--- src/rtl/regfile_pkg.sv ---
// Shared types and constants for the register-file writeback path.
// Optional build macro used by the top level: WB_ZERO_REG_FILTER_EN.
package regfile_pkg;

  localparam int REG_ADDR_W    = 5;
  localparam int NUM_REGS      = 32;
  localparam int WB_DATA_MAX_W = 64;

  localparam logic [REG_ADDR_W-1:0] ZERO_REG = 5'd31;

  // The data field is sized for the widest supported writeback; narrower
  // builds use the low DATA_W bits.
  typedef struct packed {
    logic                     valid;
    logic [REG_ADDR_W-1:0]    addr;
    logic [WB_DATA_MAX_W-1:0] data;
  } wb_req_t;

  typedef enum logic [0:0] {
    PRIO0  = 1'b0,
    FORCE1 = 1'b1
  } arb_state_t;

  function automatic logic [NUM_REGS-1:0] reg_onehot(input logic [REG_ADDR_W-1:0] addr);
    reg_onehot = {{(NUM_REGS-1){1'b0}}, 1'b1} << addr;
  endfunction

endpackage

--- src/rtl/wb_scoreboard.sv ---
// Pending-write scoreboard: one busy flop per architectural register.
// Issue sets a bit, an accepted writeback clears it; set wins, XZR never pending.
module wb_scoreboard
  import regfile_pkg::*;
(
  input  logic                  clk,
  input  logic                  reset,
  input  logic                  set_en,
  input  logic [REG_ADDR_W-1:0] set_addr,
  input  logic                  clr_en,
  input  logic [REG_ADDR_W-1:0] clr_addr,
  output logic [NUM_REGS-1:0]   busy
);

  logic [NUM_REGS-1:0] set_mask_s;
  logic [NUM_REGS-1:0] clr_mask_s;
  logic [NUM_REGS-1:0] busy_next_s;
  logic [NUM_REGS-1:0] busy_r;

  // Set/clear decode and next-state merge
  always_comb begin
    set_mask_s  = {NUM_REGS{1'b0}};
    clr_mask_s  = {NUM_REGS{1'b0}};
    if (set_en) begin
      set_mask_s = reg_onehot(set_addr);
    end else begin
      set_mask_s = {NUM_REGS{1'b0}};
    end
    if (clr_en) begin
      clr_mask_s = reg_onehot(clr_addr);
    end else begin
      clr_mask_s = {NUM_REGS{1'b0}};
    end
    busy_next_s           = (busy_r & ~clr_mask_s) | set_mask_s;
    busy_next_s[ZERO_REG] = 1'b0;
  end

  // Busy flops
  always_ff @(posedge clk) begin
    if (reset) begin
      busy_r <= {NUM_REGS{1'b0}};
    end else begin
      busy_r <= busy_next_s;
    end
  end

  assign busy = busy_r;

endmodule

--- src/rtl/regfile_wb_arbiter.sv ---
// Arbitrates the single register-file write port between pipeline WB (req0) and
// the multi-cycle unit (req1). Build macro: WB_ZERO_REG_FILTER_EN suppresses XZR writes.
module regfile_wb_arbiter
  import regfile_pkg::*;
#(
  parameter int DATA_W   = 64,
  parameter int MAX_WAIT = 3
) (
  input  logic                  clk,
  input  logic                  reset,
  input  logic                  req0_valid,
  input  logic [REG_ADDR_W-1:0] req0_addr,
  input  logic [DATA_W-1:0]     req0_data,
  output logic                  req0_ready,
  input  logic                  req1_valid,
  input  logic [REG_ADDR_W-1:0] req1_addr,
  input  logic [DATA_W-1:0]     req1_data,
  output logic                  req1_ready,
  input  logic                  iss_valid,
  input  logic [REG_ADDR_W-1:0] iss_addr,
  output logic                  RegWrite,
  output logic [REG_ADDR_W-1:0] wr_addr,
  output logic [DATA_W-1:0]     wr_data,
  output logic [NUM_REGS-1:0]   busy
);

  localparam int                CNT_W   = $clog2(MAX_WAIT + 1);
  localparam logic [CNT_W-1:0]  MAX_CNT = CNT_W'(MAX_WAIT);

  arb_state_t            state_r;
  logic [CNT_W-1:0]      wait_cnt_r;
  logic [CNT_W-1:0]      cnt_inc_s;
  logic                  req0_ready_s;
  logic                  req1_ready_s;
  logic                  wr_en_s;
  wb_req_t               sel_req_s;
  logic                  reg_write_r;
  logic [REG_ADDR_W-1:0] wr_addr_r;
  logic [DATA_W-1:0]     wr_data_r;

  // Grant decode: ready only ever follows valid, and nothing is granted in reset
  always_comb begin
    req0_ready_s = 1'b0;
    req1_ready_s = 1'b0;
    if (reset) begin
      req0_ready_s = 1'b0;
      req1_ready_s = 1'b0;
    end else if (state_r == FORCE1) begin
      req0_ready_s = 1'b0;
      req1_ready_s = req1_valid;
    end else begin
      req0_ready_s = req0_valid;
      req1_ready_s = req1_valid && !req0_valid;
    end
  end

  // Winning request mux
  always_comb begin
    sel_req_s = '{valid: 1'b0, addr: {REG_ADDR_W{1'b0}}, data: {WB_DATA_MAX_W{1'b0}}};
    if (req1_ready_s) begin
      sel_req_s = '{valid: 1'b1, addr: req1_addr, data: WB_DATA_MAX_W'(req1_data)};
    end else if (req0_ready_s) begin
      sel_req_s = '{valid: 1'b1, addr: req0_addr, data: WB_DATA_MAX_W'(req0_data)};
    end else begin
      sel_req_s = '{valid: 1'b0, addr: {REG_ADDR_W{1'b0}}, data: {WB_DATA_MAX_W{1'b0}}};
    end
  end

`ifdef WB_ZERO_REG_FILTER_EN
  assign wr_en_s = sel_req_s.valid && (sel_req_s.addr != ZERO_REG);
`else
  assign wr_en_s = sel_req_s.valid;
`endif

  assign cnt_inc_s = wait_cnt_r + CNT_W'(1);

  // Arbitration FSM, starvation counter and registered write port
  always_ff @(posedge clk) begin
    if (reset) begin
      state_r     <= PRIO0;
      wait_cnt_r  <= {CNT_W{1'b0}};
      reg_write_r <= 1'b0;
      wr_addr_r   <= {REG_ADDR_W{1'b0}};
      wr_data_r   <= {DATA_W{1'b0}};
    end else begin
      reg_write_r <= wr_en_s;
      if (sel_req_s.valid) begin
        wr_addr_r <= sel_req_s.addr;
        wr_data_r <= sel_req_s.data[DATA_W-1:0];
      end else begin
        wr_addr_r <= wr_addr_r;
        wr_data_r <= wr_data_r;
      end
      case (state_r)
        PRIO0: begin
          if (!req1_valid || req1_ready_s) begin
            wait_cnt_r <= {CNT_W{1'b0}};
          end else if (cnt_inc_s == MAX_CNT) begin
            wait_cnt_r <= cnt_inc_s;
            state_r    <= FORCE1;
          end else begin
            wait_cnt_r <= cnt_inc_s;
          end
        end
        FORCE1: begin
          // A withdrawn req1 also releases the force so req0 cannot be starved.
          if (req1_ready_s || !req1_valid) begin
            wait_cnt_r <= {CNT_W{1'b0}};
            state_r    <= PRIO0;
          end else begin
            wait_cnt_r <= wait_cnt_r;
          end
        end
        default: begin
          wait_cnt_r <= {CNT_W{1'b0}};
          state_r    <= PRIO0;
        end
      endcase
    end
  end

  wb_scoreboard u_scoreboard (
    .clk      (clk),
    .reset    (reset),
    .set_en   (iss_valid),
    .set_addr (iss_addr),
    .clr_en   (sel_req_s.valid),
    .clr_addr (sel_req_s.addr),
    .busy     (busy)
  );

  assign req0_ready = req0_ready_s;
  assign req1_ready = req1_ready_s;
  assign RegWrite   = reg_write_r;
  assign wr_addr    = wr_addr_r;
  assign wr_data    = wr_data_r;

endmodule

--- config.mk ---
export PLATFORM = ihp-sg13g2
export DESIGN_NAME = regfile_wb_arbiter
export DESIGN_NICKNAME = d
export VERILOG_FILES = /design/src/rtl/regfile_pkg.sv /design/src/rtl/wb_scoreboard.sv /design/src/rtl/regfile_wb_arbiter.sv
export SDC_FILE = /design/constraint.sdc
export NUM_CORES = 1
export LEC_CHECK = 0
export ABC_AREA = 1
export BUFFER_PORTS_ARGS = -buffer_cell sg13g2_buf_2
export CORE_ASPECT_RATIO = 1.25
export CORE_UTILIZATION = 35
export CTS_BUF_LIST = sg13g2_buf_8
export DETAILED_ROUTE_END_ITERATION = 8
export SYNTH_ARGS = -nofsm -noshare
export SYNTH_HDL_FRONTEND = slang
export SYNTH_SLANG_ARGS = --single-unit
--- constraint.sdc ---
create_clock -name clk -period 1.65 [get_ports clk]
set_input_delay 0.495 -clock clk [delete_from_list [all_inputs] [get_ports clk]]
set_output_delay 0.495 -clock clk [all_outputs]
set_load 0.01 [all_outputs]
== Yosys cells after proc, flatten, opt, wreduce, memory -nomap -nowiden ==
Index checks and enable logic that the tools add are counted.

* Bits in registers: 104
* Output and inout bits: 104

* $add $sub $neg: 1
* Equality and inequality tests: 2
* Shifts and indexed selects: 2
* Mux-type cells: 15
* Bitwise operators: 4
* Reduce and logical (&&, ||, !) cells: 4

{| class="wikitable"
|+ Operators by type and width
! cell !! number
|-
| two-way mux 70 bit || 2
|-
| two-way mux 31 bit || 2
|-
| << shifter 1 x 5 -> 31 bit (first input constant) || 2
|-
| bitwise AND 31 bit || 1
|-
| NOT 31 bit || 1
|-
| bitwise OR 31 bit || 1
|-
| two-way mux 1 bit || 7
|-
| two-way mux 2 bit || 2
|-
| case mux 2 bit (2 select lines) || 1
|-
| adder 2 x 1 -> 2 bit (second input constant) || 1
|-
| equality test 2 bit (second input constant) || 1
|-
| logical NOT 1 bit || 2
|-
| inequality test 2 x 1 -> 1 bit (second input constant) || 1
|-
| case mux 1 bit (2 select lines) || 1
|-
| logical AND 1 bit || 1
|-
| logical OR 1 bit || 1
|-
| NOT 1 bit || 1
|}

== Logic depth before layout (Yosys ltp) ==
Gate-level depths: netlist of the first run.

* Word-level depth: 10
* Depth in mapped cells: 11
* Depth with buffers taken out: 10

== By module ==
Synthesis of the first run repeated with hierarchy kept, for this count alone.

* Cells, all modules: 915
* Area, all modules: 11935.1 sq um

{| class="wikitable"
|+ Modules (own cells, without submodules)
! module !! times used !! cells each !! area each (sq um) !! seq. area each (sq um)
|-
| regfile_wb_arbiter || 1 || 707 || 8847.0 || 3576.2
|-
| wb_scoreboard || 1 || 208 || 3088.1 || 1518.7
|}

== Worst setup path before layout of the first run ==
OpenSTA, ideal clock, no wires.

* Path type: input port to output port
* Start: input reset
* End: output req1_ready
* Arrival time: 0.973 ns
* Required time: 1.155 ns
* Setup slack: 0.182 ns
* Stages: 5
* Buffers on the path: 2
* Cell sequence: buf_4 > inv_8 > nand2_2 > nor2_2 > buf_1

* Word-level cells in the longest chain between the ends: 1

{| class="wikitable"
|+ Ends and longest elaborated chain
! element !! RTL line !! source
|-
| from (decl) || regfile_wb_arbiter.sv:10 || <nowiki>input logic reset,</nowiki>
|-
| two-way mux 1 bit || regfile_wb_arbiter.sv:45 || <nowiki>if (reset) begin</nowiki>
|-
| to (decl) || regfile_wb_arbiter.sv:18 || <nowiki>output logic req1_ready,</nowiki>
|}

No other way between the ends.

== Worst setup path in the final report of the first run ==
Ends and elaborated chain as after synthesis.

==> qor.txt, run 1 <==
OUTCOME
---------------------------------------------------------------------------------
Run status                                                           finished with violations
Violations in the final reports                                      max-fanout violations

TIMING
---------------------------------------------------------------------------------
Endpoints failing hold                                                          0
Setup TNS after final layout                                                 0 ns
Share of the cycle needed by the critical path after routing               0.9445
Maximum achievable frequency                                            641.7 MHz
Unrepaired setup endpoints after global routing                                no
Slew headroom                                                              0.8692
Slew at the pin closest to its max-slew limit                           0.3279 ns
Setup skew after layout                                               0.002850 ns
Final setup vio count                                                           0
Max-fanout violation count                                                      1
Fin. max-slew vios                                                              0
Final period demand of the worst path                                    1.558 ns

SYNTH
---------------------------------------------------------------------------------
Post-synthesis instance area                                           9263 sq um
Share of the yosys chip area belonging to registers                        0.5502
Syn. warnings                                                                   1
Count of state elements after synthesis                                       104
Mapped Avg Cell Area                                                  16.54 sq um
Synth Instances                                                               560
Synth unique cells                                                             25

WORST SETUP PATH
---------------------------------------------------------------------------------
Data required, critical path                                              1.15 ns
Capturing element type of the critical path                           output port
Worst setup SP type                                                  primary input
Max Fanout on Critical Path                                                     7
Arrival time at the worst endpoint                                        1.06 ns
Classification of the worst setup path                               primary input to output port

GRT
---------------------------------------------------------------------------------
Antenna violations before repair                                                0
Largest net degree at the start of global routing                              17
Congestion Overflow GR                                                          0
Wire length of the first global-routing pass                             38170 um
Number of global-route vias before repair                                    5483
Global Route Usage Sum                                                    0.08638

CLOCKING
---------------------------------------------------------------------------------
Clock tree from TritonCTS                                                   built
Register clock-pin slew on the reported worst setup and hold paths        0.03 ns
Hold bufs inserted after CTS                                                    0
Skew-Pair Late Insertion Delay                                            0.23 ns
H-tree depth                                                                    4
Root buffer cell                                                     sg13g2_buf_8
Post-CTS sizing                                                                 0
Maximum number of buffers from clock root to sink                               2
TritonCTS Sinks                                                               104
Number of clock buffers inserted by TritonCTS                                  17
Setup repair bufs after CTS                                                     0

PWR
---------------------------------------------------------------------------------
Cell leakage power                                                      0.8578 uW
Pwr Density                                                          434.3 nW/um^2
Largest vdd supply drop                                                   4134 uV

FINISH
---------------------------------------------------------------------------------
Number of antenna diodes                                                        0
Most frequent cells in the layout                                    270 x sg13g2_buf_2, 104 x sg13g2_dfrbpq_1, 104 x sg13g2_tiehi
Commonest non-fill, non-tap cell in the layout                       sg13g2_buf_2
Layout overhead on the synthesized area                                    41.35%
Fillcell total                                                               1523
Fin area                                                              13090 sq um
Fraction of final layout cells sized beyond drive strength 1               0.3251
NumNets Final                                                                1114

DRT
---------------------------------------------------------------------------------
Total detailed-routing wirelength                                        25850 um
Via count                                                                    5447
Routed Antenna Nets                                                             0
Metal4 WL post-DR                                                          642 um
First-pass iteration count of the detailed router                               4
DRT iter0 DRCs                                                                247
DR WL Metal3                                                             12310 um
Vias per Instance                                                           5.604
DR WL/cell                                                               26.60 um
Length of routed wiring on Metal2                                        12890 um
Drt drc                                                                         0

PLACE
---------------------------------------------------------------------------------
Number of buffers inserted by port buffering                                  250
Sum of net half-perimeters after detailed placement                      21870 um
Post-Place Cell Area                                                  12650 sq um
Routability congestion estimate                                            0.5965

FLOORPLAN
---------------------------------------------------------------------------------
Tapcell count                                                                   0
Height of the die                                                        216.9 um
Std-Cell Rows                                                                  47
Die outline area                                                      39150 sq um
Initial core utilization                                                   0.3597
DIE WIDTH                                                                180.5 um
Core region area                                                      25750 sq um
Top-level port count                                                          252

RUN
---------------------------------------------------------------------------------
Maxcap violations                                                               0

WORST HOLD PATH
---------------------------------------------------------------------------------
Worst hold-check path type                                           flip-flop to flip-flop

-- area by class of cell --
type	count	area, sq um	share of cell area
Clock buffer	17	401.0	0.03063
Clock inverter	8	43.55	0.003326
Inverter	15	97.98	0.007483
Multi-Input combinational cell	382	3569	0.2726
Sequential cell	104	5095	0.3891
Tie cell	105	762.0	0.05820
Timing Repair Buffer	341	3124	0.2386
-- cells by family after synthesis --
kind of cell / Yosys count / share of synthesized area
and+or+nand+nor: 150 / 0.1444
DFF: 104 / 0.5502
buffers and inverters: 72 / 0.06309
xor gates and xnor gates: 1 / 0.001568
other: 2 / 0.001568
AOI/OAI and AO/OA: 231 / 0.2392
-- layer usage --
metal,GRT usage,vias to the layer above,share of wire
Metal1,-,2849,-
Metal2,0.2058,2495,0.50
Metal3,0.1459,101,0.48
Metal4,0,2,0.025
Metal5,0,-,0.00027
-- synthesized netlist by cell type --
cell,number,area (sq um)
sg13g2_a21oi_1,99,898.1
sg13g2_a21oi_2,1,14.52
sg13g2_a22oi_1,64,694.3
sg13g2_and2_1,1,9.072
sg13g2_buf_1,31,225.0
sg13g2_buf_2,23,208.7
sg13g2_buf_4,2,29.03
sg13g2_buf_8,1,23.59
sg13g2_dfrbpq_1,104,5095
sg13g2_inv_1,12,65.32
sg13g2_inv_2,2,14.52
sg13g2_inv_8,1,18.14
sg13g2_nand2_1,47,341.1
sg13g2_nand2_2,5,54.43
sg13g2_nand3_1,40,362.9
sg13g2_nand4_1,24,261.3
sg13g2_nor2_1,7,50.80
sg13g2_nor2_2,8,87.09
sg13g2_nor2b_1,4,36.29
sg13g2_nor3_1,10,90.72
sg13g2_nor4_1,4,43.55
sg13g2_o21ai_1,67,607.8
sg13g2_tiehi,1,7.258
sg13g2_tielo,1,7.258
sg13g2_xor2_1,1,14.52
-- registers in the layout, summed over array words and instances (netlist names) --
| register | cells |
|---|---|
| state_r | 1 |
| wr_data | 64 |
| wr_addr | 5 |
| wait_cnt_r | 2 |
| u_scoreboard.busy | 31 |
| RegWrite | 1 |
-- power by group --
| group | total (uW) | switching (uW) | internal [uW] |
|---|---|---|---|
| sequential | 3620 | 44.0 | 3570 |
| combinational | 667 | 377 | 290 |
| clock | 1400 | 636 | 767 |
| total | 5690 | 1060 | 4630 |
-- final timing paths --
path                               from                         end  slack [ns]  depth (start not counted)
min reg2reg  wait_cnt_r[0]$_SDFFE_PP0P_  wait_cnt_r[0]$_SDFFE_PP0P_        0.27                          1
max reg2reg          state_r$_SDFF_PP0_    wr_data[45]$_SDFFE_PP0P_        0.44                          8
min          wait_cnt_r[0]$_SDFFE_PP0P_  wait_cnt_r[0]$_SDFFE_PP0P_        0.27                          1
max                               reset                  req1_ready        0.09                          6
-- worst max-delay path: stages --
cell and delay (ns):
sg13g2_buf_2 0.12, sg13g2_inv_8 0.04, sg13g2_nand2_2 0.08, sg13g2_nor2_2 0.10, sg13g2_buf_1 0.12, sg13g2_buf_2 0.11
-- through the flow --
step                instances  setup slack (ns)  total power (uW)  utilization  hold WS [ns]
CTS                       972           0.07817              5728       0.5084        0.2736
finish                    972           0.09166              5686       0.5084        0.2706
global placement          947           0.08570              4306       0.4911        0.2655
floorplan                 663            0.1817              3947            -        0.2462
global route              972           0.03795              5895       0.5084        0.2956
detailed placement        947           0.05496              4312       0.4911        0.2633
No activity file was read; power rests on OpenSTA's default activity.
==> run 2: changes to the inputs <==
--- a/config.mk
+++ b/config.mk
@@ -11,6 +11,8 @@
 export CORE_UTILIZATION = 35
 export CTS_BUF_LIST = sg13g2_buf_8
 export DETAILED_ROUTE_END_ITERATION = 8
+export GPL_ROUTABILITY_DRIVEN = 0
+export PLACE_DENSITY_LB_ADDON = 0.15
 export SYNTH_ARGS = -nofsm -noshare
 export SYNTH_HDL_FRONTEND = slang
 export SYNTH_SLANG_ARGS = --single-unit
==> qor.txt, run 2 (same netlist as run 1, synthesis figures left out) <==
WORST SETUP PATH
---------------------------------------------------------------------------------
Source of the worst register-to-register timing path                 state_r$_SDFF_PP0_
Max Fanout on Critical Path                                                     8   +1
Setup slack, reg-to-reg                                                   0.31 ns   -0.13 ns
Arrival time at the worst endpoint                                        1.08 ns   +0.02 ns
Worst setup SP type                                                  primary input
Classification of the worst setup path                               primary input to output port
Data required, critical path                                              1.15 ns   about the same
Crit Reg-Reg Endpoint                                                wr_data[37]$_SDFFE_PP0P_
Capturing element type of the critical path                           output port
Depth of the worst register-to-register path                                    9   +1

TIMING
---------------------------------------------------------------------------------
Share of the cycle needed by the critical path after routing               0.9532   +0.008703
Maximum achievable frequency                                            635.8 MHz   -0.91%
Endpoints failing hold                                                          0   unchanged
Slew headroom                                                              0.8743   +0.005023
Crit path setup slack, layout                                          0.07730 ns   -0.01436 ns
Max-fanout violation count                                                      1   unchanged
Fin. max-slew vios                                                              0   unchanged
Final setup vio count                                                           0   unchanged
Setup TNS after final layout                                                 0 ns   unchanged
Setup skew after layout                                               0.003529 ns   +0.0006793 ns
Slew at the pin closest to its max-slew limit                           0.3153 ns   -0.01259 ns
Final period demand of the worst path                                    1.573 ns   +0.01436 ns
Unrepaired setup endpoints after global routing                                no

GRT
---------------------------------------------------------------------------------
Number of global-route vias before repair                                    5519   +0.66%
Antenna violations before repair                                                0   unchanged
Largest net degree at the start of global routing                              17   unchanged
Wire length of the first global-routing pass                             40410 um   +5.9%
Global Route Usage Sum                                                    0.09146   +0.005083
Congestion Overflow GR                                                          0   unchanged

CLOCKING
---------------------------------------------------------------------------------
Maximum number of buffers from clock root to sink                               2   unchanged
Skew-Pair Late Insertion Delay                                            0.23 ns   about the same
Register clock-pin slew on the reported worst setup and hold paths        0.03 ns   about the same
Post-CTS sizing                                                                 0   unchanged
Setup repair bufs after CTS                                                     0   unchanged
Hold bufs inserted after CTS                                                    0   unchanged
Root buffer cell                                                     sg13g2_buf_8
H-tree depth                                                                    4   unchanged
TritonCTS Sinks                                                               104   unchanged
Clock tree from TritonCTS                                                   built
Number of clock buffers inserted by TritonCTS                                  17   unchanged

DRT
---------------------------------------------------------------------------------
First-pass iteration count of the detailed router                               4   unchanged
Vias per Instance                                                           5.600   about the same
DRT iter0 DRCs                                                                325   +32%
Total detailed-routing wirelength                                        27190 um   +5.2%
Drt drc                                                                         0   unchanged
Via count                                                                    5488   +0.75%
Routed Antenna Nets                                                             0   unchanged
DR WL/cell                                                               27.75 um   +4.3%

FLOORPLAN
---------------------------------------------------------------------------------
Initial core utilization                                                   0.3597   unchanged
Core region area                                                      25750 sq um   unchanged
Std-Cell Rows                                                                  47   unchanged
Height of the die                                                        216.9 um   unchanged
DIE WIDTH                                                                180.5 um   unchanged
Tapcell count                                                                   0   unchanged
Top-level port count                                                          252   unchanged
Die outline area                                                      39150 sq um   unchanged

FINISH
---------------------------------------------------------------------------------
Fillcell total                                                               1517   -0.39%
Number of antenna diodes                                                        0   unchanged
Most frequent cells in the layout                                    262 x sg13g2_buf_2, 104 x sg13g2_dfrbpq_1, 104 x sg13g2_tiehi
Fin area                                                              13200 sq um   +0.79%
Layout overhead on the synthesized area                                    42.47%
Number of flip-flops under the largest register name                           64   unchanged
Fraction of final layout cells sized beyond drive strength 1               0.3214   -0.003674
NumNets Final                                                                1122   +0.72%
Commonest non-fill, non-tap cell in the layout                       sg13g2_buf_2

PWR
---------------------------------------------------------------------------------
Seq pwr share                                                               0.637   about the same
Portion of total power attributed to combinational logic                    0.120   +0.003
Cell leakage power                                                      0.8529 uW   -0.57%
Sw Pwr                                                                    1047 uW   -0.91%
Switching share of power                                                   0.1842   -0.001676
Internal power of the cells                                               4638 uW   +0.19%
Pwr Density                                                          430.9 nW/um^2   -0.80%
Largest vdd supply drop                                                   5779 uV   +40%
Relative contribution of the clock network to total power                   0.243   -0.004

OUTCOME
---------------------------------------------------------------------------------
Violations in the final reports                                      max-fanout violations
Run status                                                           finished with violations

WORST HOLD PATH
---------------------------------------------------------------------------------
Worst hold-check path type                                           flip-flop to flip-flop
Hold path endpoint                                                   wait_cnt_r[0]$_SDFFE_PP0P_
Instance count along the most critical hold path                                1   unchanged
Source of the worst hold timing path                                 wait_cnt_r[0]$_SDFFE_PP0P_

PLACE
---------------------------------------------------------------------------------
Pre-CTS worst setup slack                                              -0.1283 ns   -0.1832 ns
Post-Place Cell Area                                                  12750 sq um   +0.82%
Number of buffers inserted by port buffering                                  250   unchanged
Sum of net half-perimeters after detailed placement                      23420 um   +7.1%

RUN
---------------------------------------------------------------------------------
Maxcap violations                                                               0   unchanged

-- run 2: changes by cell type in the layout (fill, tap and decap cells not counted) --
cell | before | now
sg13g2_buf_8 | 25 | 26
sg13g2_buf_2 | 270 | 262
sg13g2_buf_4 | 4 | 10
sg13g2_buf_1 | 59 | 68
-- run 2: worst max path at each step --
stage | from | to | cells after the start
after floorplan | reset | req1_ready | 5
final | reset | req1_ready | 6
after global routing | reset | req1_ready | 6
after global placement | req0_valid | u_scoreboard.busy[29]$_SDFF_PP0_ | 10
after detailed placement | reset | wr_data[39]$_SDFFE_PP0P_ | 11
after CTS | reset | req1_ready | 6
-- run 2: critical path: stages --
cell and delay, ns:
sg13g2_buf_2 0.12, sg13g2_inv_8 0.05, sg13g2_nand2_2 0.05, sg13g2_nor2_2 0.09
sg13g2_buf_2 0.15, sg13g2_buf_2 0.11
-- run 2: per-layer routing --
metal / vias to the layer above / global-route usage / wire [um]
Metal4: 2 / 0.0001139 / 918
Metal2: 2473 / 0.2334 / 14280
Metal3: 147 / 0.1417 / 11930
Metal5: - / 0.0007982 / 64
Metal1: 2866 / - / -
-- run 2: stage by stage --
stage | std cells | utilization | power (uW) | hold WS (ns)
floorplan | 663 | - | 3947 | 0.2462
global placement | 954 | 0.4949 | 4315 | 0.2707
detailed placement | 955 | 0.4951 | 4334 | 0.2622
CTS | 980 | 0.5124 | 5738 | 0.2734
global route | 980 | 0.5124 | 5898 | 0.2890
finish | 980 | 0.5124 | 5686 | 0.2670
-- run 2: layout make-up --
cell class	count	area [sq um]	share of cell area
tie	105	762.0	0.05775
multi-input combinational	382	3569	0.2705
clock buffer	17	401.0	0.03039
sequential	104	5095	0.3861
inverter	15	97.98	0.007425
clock inverter	8	43.55	0.003300
timing repair buffer	349	3228	0.2446
-- run 2: power groups by stage --
| stage | logic (uW) | registers [uW] | clock network [uW] |
|---|---|---|---|
| after floorplan | 276 | 3670 | 0 |
| after global placement | 664 | 3650 | 0 |
| after detailed placement | 680 | 3650 | 0 |
| after CTS | 682 | 3620 | 1440 |
| after global routing | 749 | 3630 | 1520 |
| final | 682 | 3620 | 1380 |
==> run 3: changes to the inputs <==
--- a/config.mk
+++ b/config.mk
@@ -6,13 +6,14 @@
 export NUM_CORES = 1
 export LEC_CHECK = 0
 export ABC_AREA = 1
-export BUFFER_PORTS_ARGS = -buffer_cell sg13g2_buf_2
 export CORE_ASPECT_RATIO = 1.25
+export CORE_MARGIN = 20
 export CORE_UTILIZATION = 35
 export CTS_BUF_LIST = sg13g2_buf_8
 export DETAILED_ROUTE_END_ITERATION = 8
+export DONT_BUFFER_PORTS = 1
 export GPL_ROUTABILITY_DRIVEN = 0
-export PLACE_DENSITY_LB_ADDON = 0.15
+export PLACE_DENSITY_LB_ADDON = 0.25
 export SYNTH_ARGS = -nofsm -noshare
 export SYNTH_HDL_FRONTEND = slang
 export SYNTH_SLANG_ARGS = --single-unit
==> qor.txt, run 3 (same netlist as run 1, synthesis figures left out) <==
CLOCKING
---------------------------------------------------------------------------------
TritonCTS Sinks                                                               104   unchanged
H-tree depth                                                                    4   unchanged
Hold bufs inserted after CTS                                                    0   unchanged
Setup repair bufs after CTS                                                     0   unchanged
Clock tree from TritonCTS                                                   built
Maximum number of buffers from clock root to sink                               2   unchanged
Root buffer cell                                                     sg13g2_buf_8
Number of clock buffers inserted by TritonCTS                                  17   unchanged
Skew-Pair Late Insertion Delay                                            0.23 ns   about the same
Register clock-pin slew on the reported worst setup and hold paths        0.03 ns   about the same
Post-CTS sizing                                                                 0   unchanged

WORST SETUP PATH
---------------------------------------------------------------------------------
Arrival time at the worst endpoint                                        0.97 ns   -0.11 ns
Cells along the critical path                                        inv_1 > nor2_2 > nor2_2 > buf_8 > buf_1
CP max stage delay                                                        0.13 ns   -0.02 ns
Classification of the worst setup path                               primary input to output port
Worst setup SP type                                                  primary input
Data required, critical path                                              1.15 ns   about the same
Most used cell along the critical path                               sg13g2_nor2_2
Source of the worst register-to-register timing path                 state_r$_SDFF_PP0_
Cell type of the slowest stage on the worst timing path              sg13g2_buf_1
Max Fanout on Critical Path                                                     6   -2
Critical Path Source                                                   req0_valid
Capturing element type of the critical path                           output port

TIMING
---------------------------------------------------------------------------------
Fin. max-slew vios                                                              0   unchanged
Max-fanout violation count                                                      1   unchanged
Final setup vio count                                                           0   unchanged
Final period demand of the worst path                                    1.460 ns   -0.1125 ns
Share of the cycle needed by the critical path after routing               0.8850   -0.06818
Unrepaired setup endpoints after global routing                                no
Setup skew after layout                                               0.002975 ns   -0.0005539 ns
Slew headroom                                                              0.8753   +0.001009
Slew at the pin closest to its max-slew limit                           0.3128 ns   -0.002532 ns
Maximum achievable frequency                                            684.8 MHz   +7.7%
Endpoints failing hold                                                          0   unchanged
Hold slack final                                                        0.2798 ns   +0.01274 ns
Crit path setup slack, layout                                           0.1898 ns   +0.1125 ns

PLACE
---------------------------------------------------------------------------------
Number of buffers inserted by port buffering                                    0   -100%
Pre-CTS worst setup slack                                             -0.02600 ns   +0.1023 ns
Placed instance count                                                         690   -28%
Post-Place Cell Area                                                  10420 sq um   -18%
Sum of net half-perimeters after detailed placement                      21020 um   -10%

FLOORPLAN
---------------------------------------------------------------------------------
Top-level port count                                                          252   unchanged
DIE WIDTH                                                                185.5 um   +2.8%
Die outline area                                                      41160 sq um   +5.1%
Initial core utilization                                                   0.3597   unchanged
Tapcell count                                                                   0   unchanged
Std-Cell Rows                                                                  47   unchanged
Core region area                                                      25750 sq um   unchanged
Height of the die                                                        221.9 um   +2.3%

DRT
---------------------------------------------------------------------------------
Drt drc                                                                         0   unchanged
Vias per Instance                                                           6.399   +14%
DRT iter0 DRCs                                                                222   -32%
DR WL/cell                                                               34.79 um   +25%
Total detailed-routing wirelength                                        24870 um   -8.5%
First-pass iteration count of the detailed router                               4   unchanged
Via count                                                                    4575   -17%
Routed Antenna Nets                                                             0   unchanged

GRT
---------------------------------------------------------------------------------
Antenna violations before repair                                                0   unchanged
Largest net degree at the start of global routing                              41   +24
Global Route Usage Sum                                                    0.07974   -0.01172
Number of global-route vias before repair                                    4554   -17%
Wire length of the first global-routing pass                             35630 um   -12%
Congestion Overflow GR                                                          0   unchanged

FINISH
---------------------------------------------------------------------------------
Number of flip-flops under the largest register name                           64   unchanged
NumNets Final                                                                 857   -24%
Most frequent cells in the layout                                    104 x sg13g2_dfrbpq_1, 104 x sg13g2_tiehi, 99 x sg13g2_a21oi_1
Number of antenna diodes                                                        0   unchanged
Fraction of final layout cells sized beyond drive strength 1              0.08112   -0.2403
Fillcell total                                                               1603   +5.7%
Fin area                                                              10860 sq um   -18%
Layout overhead on the synthesized area                                    17.30%
Layout Cells excl Fill                                                        715   -27%

PWR
---------------------------------------------------------------------------------
Sw Pwr                                                                   983.2 uW   -6.1%
Switching share of power                                                   0.1800   -0.004205
Cell leakage power                                                      0.9720 uW   +14%
Seq pwr share                                                               0.673   +0.036
Portion of total power attributed to combinational logic                    0.071   -0.049
Internal power of the cells                                               4479 uW   -3.4%
Power Total                                                               5463 uW   -3.9%
Largest vdd supply drop                                                   7026 uV   +22%
Relative contribution of the clock network to total power                   0.255   +0.012
Pwr Density                                                          502.8 nW/um^2   +17%

OUTCOME
---------------------------------------------------------------------------------
Run status                                                           finished with violations
Violations in the final reports                                      max-fanout violations

WORST HOLD PATH
---------------------------------------------------------------------------------
Worst hold-check path type                                           flip-flop to flip-flop
Source of the worst hold timing path                                 wait_cnt_r[0]$_SDFFE_PP0P_

RUN
---------------------------------------------------------------------------------
Maxcap violations                                                               0   unchanged

run 3: cell type report:
class,instances,area [sq um],share of cell area
clock buffers,17,401.0,0.03691
multi-input cells,382,3569,0.3285
tie cells,105,762.0,0.07014
repair buffers,84,896.3,0.08250
clock inverters,8,43.55,0.004008
flip-flops and latches,104,5095,0.4689
inverters,15,97.98,0.009018
run 3: power by group through the flow:
stage                     clock network (uW)  registers (uW)  logic, uW
after floorplan                            0            3670        276
after global placement                     0            3710        370
after detailed placement                   0            3720        383
after CTS                               1440            3680        385
after global routing                    1530            3690        439
final                                   1400            3680        389
run 3: path summary, 6_finish.rpt:
kind | endpoint | depth (start not counted) | slack, ns
worst min register to register | wait_cnt_r[0]$_SDFFE_PP0P_ | 1 | 0.28
worst min-delay path | wait_cnt_r[0]$_SDFFE_PP0P_ | 1 | 0.28
worst max register to register | wr_data[14]$_SDFFE_PP0P_ | 9 | 0.26
worst max-delay path | req1_ready | 5 | 0.19
run 3: critical path: cells and delay by family:
kind                   cells  cell delay (ns)
and+or+nand+nor            2             0.18
buffers and inverters      3             0.28
run 3: per-stage QoR:
| stage | TNS [ns] | utilization |
|---|---|---|
| final | 0 | 0.4219 |
| after global routing | 0 | 0.4219 |
| after detailed placement | -0.04550 | 0.4046 |
| after global placement | 0 | 0.4043 |
| after CTS | 0 | 0.4219 |
| after floorplan | 0 | - |
run 3: routing by layer:
layer,up-vias,wire (um),track usage
Metal5,-,9,0
Metal4,2,680,0.003180
Metal3,111,11000,0.1225
Metal2,2128,13180,0.2025
Metal1,2334,-,-
